## config.mk

```make
export PLATFORM = ihp-sg13g2
export DESIGN_NAME = serial2parallel_align
export DESIGN_NICKNAME = d
export VERILOG_FILES = /design/src/rtl/serial2parallel_align_pkg.sv /design/src/rtl/serial2parallel_align_comma_detect.sv /design/src/rtl/serial2parallel_align.sv
export SDC_FILE = /design/constraint.sdc
export NUM_CORES = 1
export LEC_CHECK = 0
export BUFFER_PORTS_ARGS = -buffer_cell sg13g2_buf_2
export CAP_MARGIN = 20
export CORE_ASPECT_RATIO = 0.9
export CORE_MARGIN = 20
export CORE_UTILIZATION = 36
export CTS_BUF_LIST = sg13g2_buf_8
export CTS_CLUSTER_DIAMETER = 150
export DETAILED_ROUTE_END_ITERATION = 16
export GPL_TIMING_DRIVEN = 0
export PLACE_DENSITY = 0.52
export SLEW_MARGIN = 40
export SYNTH_ARGS = -nofsm -noshare
export SYNTH_HDL_FRONTEND = slang
export SYNTH_SLANG_ARGS = --single-unit
```

## constraint.sdc

```tcl
create_clock -name clk -period 1.4 [get_ports clk]
set_input_delay 0.07 -clock clk [delete_from_list [all_inputs] [get_ports clk]]
set_output_delay 0.07 -clock clk [all_outputs]
set_load 0.01 [all_outputs]
```

## src/rtl/serial2parallel_align_pkg.sv

```systemverilog
// Shared PHY package: symbol width, K28.5 comma patterns and receive-side types.
package serial2parallel_align_pkg;

  localparam int unsigned SYM_W = 10;
  localparam int unsigned CNT_W = 4;

  // K28.5 as it appears on the wire, bit 9 received first.
  localparam logic [SYM_W-1:0] K28_5_RDN = 10'b0011111010;
  localparam logic [SYM_W-1:0] K28_5_RDP = 10'b1100000101;

  typedef enum logic {
    HUNT   = 1'b0,
    LOCKED = 1'b1
  } align_state_e;

endpackage

```

## src/rtl/serial2parallel_align_comma_detect.sv

```systemverilog
// Combinational K28.5 detector; reusable wherever a candidate symbol must be screened.
module comma_detect
  import serial2parallel_align_pkg::*;
#(
  parameter logic [SYM_W-1:0] COMMA_RDN = K28_5_RDN,
  parameter logic [SYM_W-1:0] COMMA_RDP = K28_5_RDP
) (
  input  logic [SYM_W-1:0] nxt,
  input  logic             fill_ok,
  output logic             match,
  output logic             disparity
);

  logic is_rdn;
  logic is_rdp;

  // Match either disparity; fill_ok blocks matches against reset zeros.
  always_comb begin
    is_rdn    = (nxt == COMMA_RDN);
    is_rdp    = (nxt == COMMA_RDP);
    match     = fill_ok && (is_rdn || is_rdp);
    disparity = fill_ok && is_rdp;
  end

endmodule

```

## src/rtl/serial2parallel_align.sv

```systemverilog
// Receive deserializer: hunts for K28.5, then emits aligned 10-bit symbols.
module serial2parallel_align
  import serial2parallel_align_pkg::*;
#(
  parameter logic [SYM_W-1:0] COMMA_RDN = K28_5_RDN,
  parameter logic [SYM_W-1:0] COMMA_RDP = K28_5_RDP
) (
  input  logic             clk,
  input  logic             reset_L,
  input  logic             in_valid,
  input  logic             in_1b,
  output logic [SYM_W-1:0] out_10b,
  output logic             out_valid,
  output logic             is_comma,
  output logic             locked,
  output logic             realign
);

  localparam logic [CNT_W-1:0] FILL_MAX = CNT_W'(SYM_W);
  localparam logic [CNT_W-1:0] CNT_LAST = CNT_W'(SYM_W - 1);

  align_state_e     state_q, state_d;
  logic [SYM_W-1:0] sr_q, sr_d;
  logic [CNT_W-1:0] fill_q, fill_d;
  logic [CNT_W-1:0] cnt_q, cnt_d;
  logic [SYM_W-1:0] out_10b_q, out_10b_d;
  logic             out_valid_q, out_valid_d;
  logic             is_comma_q, is_comma_d;
  logic             locked_q, locked_d;
  logic             realign_q, realign_d;

  logic [SYM_W-1:0] nxt;
  logic             fill_ok;
  logic             match;
  logic             disparity_unused;

  // Candidate word includes the bit arriving now; it needs 9 prior real bits.
  assign nxt     = {sr_q[SYM_W-2:0], in_1b};
  assign fill_ok = (fill_q >= CNT_LAST);

  comma_detect #(
    .COMMA_RDN (COMMA_RDN),
    .COMMA_RDP (COMMA_RDP)
  ) u_comma_detect (
    .nxt       (nxt),
    .fill_ok   (fill_ok),
    .match     (match),
    .disparity (disparity_unused)
  );

  // Next-state and output logic; idle cycles hold everything.
  always_comb begin
    state_d     = state_q;
    sr_d        = sr_q;
    fill_d      = fill_q;
    cnt_d       = cnt_q;
    out_10b_d   = out_10b_q;
    out_valid_d = 1'b0;
    is_comma_d  = 1'b0;
    locked_d    = locked_q;
    realign_d   = 1'b0;

    if (in_valid) begin
      sr_d = nxt;
      if (fill_q != FILL_MAX) begin
        fill_d = fill_q + CNT_W'(1);
      end

      case (state_q)
        HUNT: begin
          if (match) begin
            out_10b_d   = nxt;
            out_valid_d = 1'b1;
            is_comma_d  = 1'b1;
            locked_d    = 1'b1;
            cnt_d       = '0;
            state_d     = LOCKED;
          end
        end
        LOCKED: begin
          // A comma anywhere re-anchors the boundary; only off-boundary ones pulse realign.
          if (match || (cnt_q == CNT_LAST)) begin
            out_10b_d   = nxt;
            out_valid_d = 1'b1;
            is_comma_d  = match;
            realign_d   = match && (cnt_q != CNT_LAST);
            cnt_d       = '0;
          end else begin
            cnt_d = cnt_q + CNT_W'(1);
          end
        end
        default: state_d = HUNT;
      endcase
    end
  end

  // State and output registers, cleared asynchronously.
  always_ff @(posedge clk or negedge reset_L) begin
    if (!reset_L) begin
      state_q     <= HUNT;
      sr_q        <= '0;
      fill_q      <= '0;
      cnt_q       <= '0;
      out_10b_q   <= '0;
      out_valid_q <= 1'b0;
      is_comma_q  <= 1'b0;
      locked_q    <= 1'b0;
      realign_q   <= 1'b0;
    end else begin
      state_q     <= state_d;
      sr_q        <= sr_d;
      fill_q      <= fill_d;
      cnt_q       <= cnt_d;
      out_10b_q   <= out_10b_d;
      out_valid_q <= out_valid_d;
      is_comma_q  <= is_comma_d;
      locked_q    <= locked_d;
      realign_q   <= realign_d;
    end
  end

  assign out_10b   = out_10b_q;
  assign out_valid = out_valid_q;
  assign is_comma  = is_comma_q;
  assign locked    = locked_q;
  assign realign   = realign_q;

endmodule

```

==> results of run 1 <==
[where the power goes]
| part | total, uW | internal (uW) | switching [uW] |
|---|---|---|---|
| combinational | 385 | 245 | 140 |
| clock | 706 | 470 | 236 |
| sequential | 1750 | 1600 | 146 |
| total | 2840 | 2310 | 521 |
[timing repair]
item | 4_1_cts | 5_1_grt
cloned | 0 | 0
resized for setup | 0 | 1
hold buffers | 0 | 0
pin swaps | 1 | 0
endpoints found under the setup margin | 7 | 7
setup buffers | 1 | 0
[sequential cells by signal (all words and copies together), names as in the netlist]
name       count
sr_q           9
is_comma       1
out_valid      1
state_q        1
realign        1
fill_q         4
locked         1
out_10b       10
cnt_q          4
[stage by stage]
step            util  total power [uW]  setup TNS (ps)  setup slack, ps
2_1_floorplan      -              1990               0              381
3_3_place_gp   0.403              2130               0              233
3_5_place_dp   0.412              2150           -31.6            -11.4
4_1_cts        0.445              2860               0             48.8
5_1_grt        0.445              2960               0             24.0
6_report       0.445              2840               0              136
[worst max path at each step]
stage / start / end / slack, ps / depth (start not counted)
3_5_place_dp: sr_q[5] / out_10b[3] / -10 / 8
6_report: cnt_q[0] / out_10b[2] / 140 / 8
4_1_cts: cnt_q[0] / out_10b[2] / 50 / 8
3_3_place_gp: sr_q[3] / cnt_q[2] / 230 / 6
5_1_grt: sr_q[3] / out_10b[2] / 20 / 8
2_1_floorplan: sr_q[3] / out_10b[0] / 380 / 7
[logic make-up after synthesis]
family          count (synthesis)  synth area share
simple gates                   36             0.149
flops                          32             0.626
mux                            18             0.133
compound gates                  9            0.0391
buf+inv                         7            0.0246
xor+xnor                        5            0.0290
[tightest hold or removal path, delay by kind of cell]
family	cells	cell delay, ps
buf+inv	1	60
simple gates	2	110
[cell type report]
class                           instances  share of cell area
Timing Repair Buffer                   26              0.0753
Multi-Input combinational cell         68               0.298
Buffer                                  3              0.0130
Sequential cell                        32               0.533
Inverter                                4             0.00802
Clock buffer                            9              0.0722
[cells in the mapped netlist, drive strengths merged]
cell type   n
dfrbpq     32
mux2       18
nand2       8
nor4        5
a21o        4
inv         4
nor2b       4
nor3        4
buf         3
nand2b      3
nand3       3
nand3b      3
o21ai       3
xnor2       3
nand4       2
or2         2
xor2        2
a21oi       1
a22oi       1
and4        1
nor2        1
[metal layers]
| layer | routed length (um) | vias to the layer above |
|---|---|---|
| Metal1 | - | 477 |
| Metal2 | 1790 | 370 |
| Metal3 | 1790 | 6 |
| Metal4 | 39 | 0 |
| Metal5 | 0 | - |
==> flow_summary.toml, run 1 <==
[global_routing]
antenna_found_initial = 0
overflow = 0
grt-busiest-layer = "Metal2"
grt_pass1_wl_mm = 5.91
grtUsagemetal4 = 0.00124
grtUsagemetal2 = 0.0828
grt_max_degree = 9
grt_use_metal3 = 0.0659
grt_use_total = 0.0370
grt_pass1_vias = 960

[timing]
post-route-period-util = 0.903
hold_viol = 0
tightest_slew_ps = 228
finalSetupViolCount = 0
drv_fanout = 0
report.final.slew_viol_count = 0
rsz0062_at_grt = "false"
holdWs_ps = 119
max_freq_mhz = 791
fin_skew_ps = 2.17
period_needed_ps = 1260
maxSlewHeadroom = 0.909

[die]
die_w_um = 128
die-area_um2 = 15200
die_h_um = 119
ios = 18
coreArea_um2 = 6600
taps = 0
num_rows = 20
start_util = 0.379

[detailed_routing]
routed_wl_mm = 3.62
num_vias = 853
wl_per_cell_um = 25.5
viasPerCell = 6.01
dr.pass1.iters = 4
remaining_drc_errors = 0
drt_iter0_drc = 25
drtAntennaViolNets = 0

[min_path]
hp-start = "in_valid"
holdPathEnd = "realign"
whs_path_depth = 3
hp-class = "in -> reg"

[layout]
layout_commonest_cell = "dfrbpq_1"
stdcell_area_um2 = 2940
final_cell_mix = "dfrbpq_1 (32), buf_2 (18), mux2_1 (15)"
n_antenna_cell = 0
nets = 148
drive_gt1_frac = 0.268
fin_cells = 142
seq_area_um2 = 1570
syn2layout_area_growth_pct = 17.3
multiInputGateArea_um2 = 876
fillerInstances = 384

[power]
ir_drop_mv = 8.61
cellPowerDensity_nw_per_um2 = 965
leakagePower_uw = 0.248

[cts]
cts_buffers = 9
cts_max_path_buffers = 2
cts_tree = "done"
htree_levels = 3
cts_root_buf = "buf_8"
cts.sinks = 32
clk_latency_ps = 170
path_clk_slew_ps = 20

[critical_path]
crit_chain = "nor2b_1 -> nand3b_1 -> nand2_1 -> nand2b_1 -> nor2b_2 -> buf_8 -> buf_2 -> mux2_1"
timing.rr.start = "cnt_q[0]"
worst-path-buf-inv = 2
worst_setup_path_start_kind = "flop"
cpPeakStageDelay_ps = 220
crit_family = "simple AND/OR/NAND/NOR gates"
cp.arrival_ps = 1310
slowest_stage = "dfrbpq_1"
path_max_fanout = 8
crit_required_ps = 1450
cp-end-kind = "flop"
r2r_slack_ps = 140
rr_worst_depth = 8
regToRegEndpoint = "out_10b[2]"
critPathKind = "reg -> reg"

[yosys]
ys_ff_latch = 32
syn_area_um2 = 2510
synthCells = 107
syn-num-nets = 111
syn_avg_cell_area_um2 = 23.4
yosysTopAreaCell = "dfrbpq_1"
ys_seq_area_frac = 0.626
yosysWarnings = 1
synth_top_area_share = 0.626
synthDistinctLibCells = 27
synth_area_leaders = "dfrbpq_1 (63%), mux2_1 (11%), mux2_2 (2.4%)"

[placement]
routabilityCongestion = 0.471
dpl-instance-area_um2 = 2720
portBuffers = 17
dp_cells = 132
dp_hpwl_mm = 2.76

[job]
cap_viol_max_count = 0

[run_status]
outcome = "finished, final reports clean"
No activity file was read; power rests on OpenSTA's default activity.
==> inputs of run 2 (changes only) <==
--- a/config.mk
+++ b/config.mk
@@ -17,2 +17,3 @@
 export PLACE_DENSITY = 0.52
+export SETUP_SLACK_MARGIN = 0.5
 export SLEW_MARGIN = 40
--- a/constraint.sdc
+++ b/constraint.sdc
@@ -3,2 +3,2 @@
 set_output_delay 0.07 -clock clk [all_outputs]
-set_load 0.01 [all_outputs]
+set_load 0.05 [all_outputs]
==> run 2 against run 1 <==
Net effect:
- flip-flop and latch count stayed put
- cell count grew 24%
- sequential power about the same
- critical endpoint is now cnt_q[0]
- largest cell class unchanged
- highest routed layer is now Metal5
==> flow_summary.toml, run 2 (same netlist as run 1, synthesis figures left out) <==
[run_status]
outcome = "finished, final reports clean"

[layout]
final_cell_mix = "buf_1 (32), dfrbpq_1 (23), buf_2 (21)"
syn2layout_area_growth_pct = 32.5
fillerInstances = 384
fin_cells = 176
seq_area_um2 = 1580
nets = 176
layout_commonest_cell = "buf_1"
drive_gt1_frac = 0.347
stdcell_area_um2 = 3320
n_antenna_cell = 0
largest_reg_flops = 10
multiInputGateArea_um2 = 924

[detailed_routing]
wl_metal3_mm = 2.06
wl_metal4_um = 204
remaining_drc_errors = 0
drt_iter0_drc = 56
drt-metal2-wl_mm = 2.11
routed_wl_mm = 4.39
viasPerCell = 5.96
num_vias = 1049
wl_per_cell_um = 24.9
drtAntennaViolNets = 0
dr.pass1.iters = 4

[power]
cellPowerDensity_nw_per_um2 = 934
ir_drop_mv = 4.80
leakagePower_uw = 0.226

[global_routing]
grt_pass1_wl_mm = 6.97
grt_max_degree = 9
grt_pass1_vias = 1159
overflow = 0
antenna_found_initial = 0
grt-busiest-layer = "Metal2"
grtUsagemetal2 = 0.101
grt_use_metal3 = 0.0754
grtUsagemetal4 = 0.00217
grt_use_total = 0.0439

[critical_path]
rr_worst_depth = 7
r2r_slack_ps = 240
endpoint = "cnt_q[0]"
timing.rr.start = "sr_q[8]"
crit_required_ps = 1450
path_max_fanout = 4
critPathKind = "reg -> reg"
cp.arrival_ps = 1210
regToRegEndpoint = "cnt_q[0]"
worst_setup_path_start_kind = "flop"
critPathLaunch = "sr_q[8]"
cp-end-kind = "flop"

[die]
num_rows = 20
die-area_um2 = 15200
coreArea_um2 = 6600
die_h_um = 119
ios = 18
taps = 0
start_util = 0.379
die_w_um = 128

[timing]
finalSetupViolCount = 0
drv_fanout = 0
maxSlewHeadroom = 0.909
fin_setup_tns_ps = 0
hold_viol = 0
rsz0062_at_grt = "true"
tightest_slew_ps = 228
period_needed_ps = 1160
holdWs_ps = 129
max_freq_mhz = 862
fin_skew_ps = 2.21
post-route-period-util = 0.828
report.final.slew_viol_count = 0

[cts]
cts_buffers = 9
cts.sinks = 32
clk_latency_ps = 170
cts_max_path_buffers = 2
path_clk_slew_ps = 30
cts_root_buf = "buf_8"
cts_tree = "done"
htree_levels = 3

[placement]
portBuffers = 17
dpl-instance-area_um2 = 2740
routabilityCongestion = 0.476
dp_hpwl_mm = 2.76
dp_cells = 132

[job]
cap_viol_max_count = 0

[min_path]
hp-class = "in -> reg"
[run 2: cell types whose count changed in the layout (fill, tap and decap cells not counted), sizes merged]
cell,before,now
inv,4,10
buf,38,66
[run 2: area by class of cell]
class	count	share of cell area
timing repair buffer	54	0.151
inverter	4	0.00874
clock inverter	6	0.00984
multi-input combinational	68	0.278
buffer	3	0.0115
clock buffer	9	0.0639
sequential	32	0.477
[run 2: worst min-delay path by stage]
stage	from	to	slack [ps]	cells past startpoint
global route	in_1b	sr_q[0]	110	2
global placement	fill_q[3]	fill_q[3]	280	1
finish	in_1b	sr_q[0]	130	2
CTS	in_valid	realign	110	3
floorplan	reset_L	cnt_q[0]	170	0
detailed placement	fill_q[3]	fill_q[3]	290	1
[run 2: where the power goes]
group,internal [uW],switching [uW]
clock,483,263
sequential,1610,142
combinational,282,317
[run 2: routing by layer]
metal,vias up,share of wire
Metal2,464,0.48
Metal3,40,0.47
Metal4,4,0.046
Metal5,-,0.0023
Metal1,541,-
[run 2: metrics by stage]
| step | utilization | total power, uW | worst slack, ps |
|---|---|---|---|
| 3_3_place_gp | 0.405 | 2280 | 269 |
| 2_1_floorplan | - | 2140 | 416 |
| 4_1_cts | 0.493 | 3120 | 296 |
| 6_report | 0.503 | 3100 | 240 |
| 5_1_grt | 0.503 | 3230 | 185 |
| 3_5_place_dp | 0.414 | 2310 | 18.1 |
[run 2: critical path, stage by stage (launching register included)]
cell and delay [ps]:
dfrbpq_2 190, nand2b_1 90, nor4_2 120, a22oi_1 150
buf_2 130, nor2b_2 80, o21ai_1 140, a21o_1 150
[run 2: repair_timing]
action,CTS,global route
endpoints found under the hold margin,0,0
setup buffers,25,4
gates resized for setup,15,6
hold buffers,0,0
pin swaps,6,5
endpoints found under the setup margin,19,21
==> inputs of run 3 (changes only) <==
Clock period 1.4 ns to 1.1 ns, I/O delays scaled along.
==> run 3 against run 2 <==
Net effect:
- the flow now finishes with violations (setup timing)
- final area increased by 3.4%
- sequential power increased by 29%
- worst hold slack got worse by 14 ps
- cell count increased by 1.1%
- sequential share of layout area decreased by 1.3 points
- combinational power increased by 33%
- worst setup slack got worse by 300 ps
- clock skew about the same
- critical endpoint is now out_10b[1]
==> flow_summary.toml, run 3 (same netlist as run 1, synthesis figures left out) <==
[run_status]
outcome = "complete, but fails checks"
violations = "setup timing"

[layout]
n_antenna_cell = 0
drive_gt1_frac = 0.433
fin_cells = 178
final_util = 0.520
nets = 177
syn2layout_area_growth_pct = 37.0
largest_reg_flops = 10
final_cell_mix = "buf_2 (24), buf_1 (24), dfrbpq_1 (18)"

[detailed_routing]
wl_metal4_um = 114
drtAntennaViolNets = 0
drt_iter0_drc = 20
remaining_drc_errors = 0
wl_metal3_mm = 2.01
routed_wl_mm = 4.58
wl_per_cell_um = 25.7
num_vias = 1041
dr.pass1.iters = 4
drt-metal2-wl_mm = 2.46
viasPerCell = 5.85

[critical_path]
slowest_stage = "dfrbpq_2"
cpPeakStageDelay_ps = 190
critPathKind = "reg -> reg"
cp-end-kind = "flop"
crit_required_ps = 1150
rr_worst_depth = 9
r2r_slack_ps = -60
critPathLaunch = "sr_q[5]"
endpoint = "out_10b[1]"
worst-path-stages = 9
worst-path-buf-inv = 3
crit_family = "simple AND/OR/NAND/NOR gates"
worst_setup_path_start_kind = "flop"
timing.rr.start = "sr_q[5]"
regToRegEndpoint = "out_10b[1]"
crit_chain = "nand2b_1 -> nor4_2 -> a22oi_1 -> buf_1 -> nor2_2 -> nor2b_2 -> buf_8 -> buf_16 -> mux2_1"
path_max_fanout = 8
cp.arrival_ps = 1210

[timing]
max_freq_mhz = 859
period_needed_ps = 1160
tightest_slew_ps = 237
drv_fanout = 0
report.final.slew_viol_count = 0
holdWs_ps = 115
rsz0062_at_grt = "true"
hold_viol = 0
worst_slack_ps = -63.9
finalSetupViolCount = 14
fin_skew_ps = 2.68
maxSlewHeadroom = 0.906
post-route-period-util = 1.06

[global_routing]
antenna_found_initial = 0
grt_pass1_vias = 1119
grt_pass1_wl_mm = 7.26
overflow = 0
grt_use_total = 0.0455
grt_max_degree = 9

[power]
ir_drop_mv = 5.57
cellPowerDensity_nw_per_um2 = 1170
leakagePower_uw = 0.224

[die]
die-area_um2 = 15200
num_rows = 20
die_h_um = 119
start_util = 0.379
die_w_um = 128
taps = 0
ios = 18
coreArea_um2 = 6600

[cts]
cts_hold_buf = 0
path_clk_slew_ps = 30
cts.sinks = 32
cts_tree = "done"
htree_levels = 3
cts_buffers = 9
cts_max_path_buffers = 2
cts_root_buf = "buf_8"
clk_latency_ps = 170

[placement]
portBuffers = 17
dp_cells = 132
routabilityCongestion = 0.477
dp_hpwl_mm = 2.80

[min_path]
hp-class = "in -> reg"

[job]
cap_viol_max_count = 0
run 3: where the power goes:
group | switching (uW) | internal (uW) | total [uW]
clock | 340 | 618 | 958
sequential | 184 | 2070 | 2250
combinational | 409 | 386 | 796
run 3: worst register-to-register path, stage by stage, from the launching register on:
cell and delay [ps]:
dfrbpq_2 190, nand2b_1 100, nor4_2 100, a22oi_1 120, buf_1 110, nor2_2 80, nor2b_2 60, buf_8 80
buf_16 80, mux2_1 130
run 3: how the worst min path moves through the flow:
stage | slack [ps] | endpoint | cells after the start | start
2_1_floorplan | 150 | cnt_q[0] | 0 | reset_L
3_3_place_gp | 270 | realign | 3 | in_valid
3_5_place_dp | 270 | realign | 3 | in_valid
4_1_cts | 100 | realign | 3 | in_valid
5_1_grt | 120 | out_10b[0] | 2 | in_1b
6_report | 110 | out_10b[0] | 2 | in_1b
run 3: timing repair:
item                       CTS  global route
setup buffers               25             5
pin swaps                    6             8
setup endpoints to repair   36            31
gates resized for setup     30            14
cloned                       0             0
run 3: final cells by class:
class                      instances  area (um^2)
clock inverter                     7         38.1
inverter                           4         32.7
fill                             365         3170
sequential                        32         1590
buffer                             3         56.2
multi-input combinational         68          934
timing repair buffer              55          566
clock buffer                       9          212
run 3: layer usage:
metal	share of wire	global-route usage	vias to the layer above
Metal1	-	-	544
Metal2	0.54	0.109	477
Metal3	0.44	0.0740	20
Metal4	0.025	0.00310	0
Metal5	0	0	-
run 3: through the flow:
step	instance area (um^2)	power, uW	worst slack (ps)	setup TNS (ps)
6_report	3430	4000	-63.9	-701
3_5_place_dp	2750	2940	-267	-2050
2_1_floorplan	2540	2730	117	0
4_1_cts	3350	4010	5.58	0
5_1_grt	3430	4180	-138	-1790
3_3_place_gp	2700	2920	-13.2	-86.3
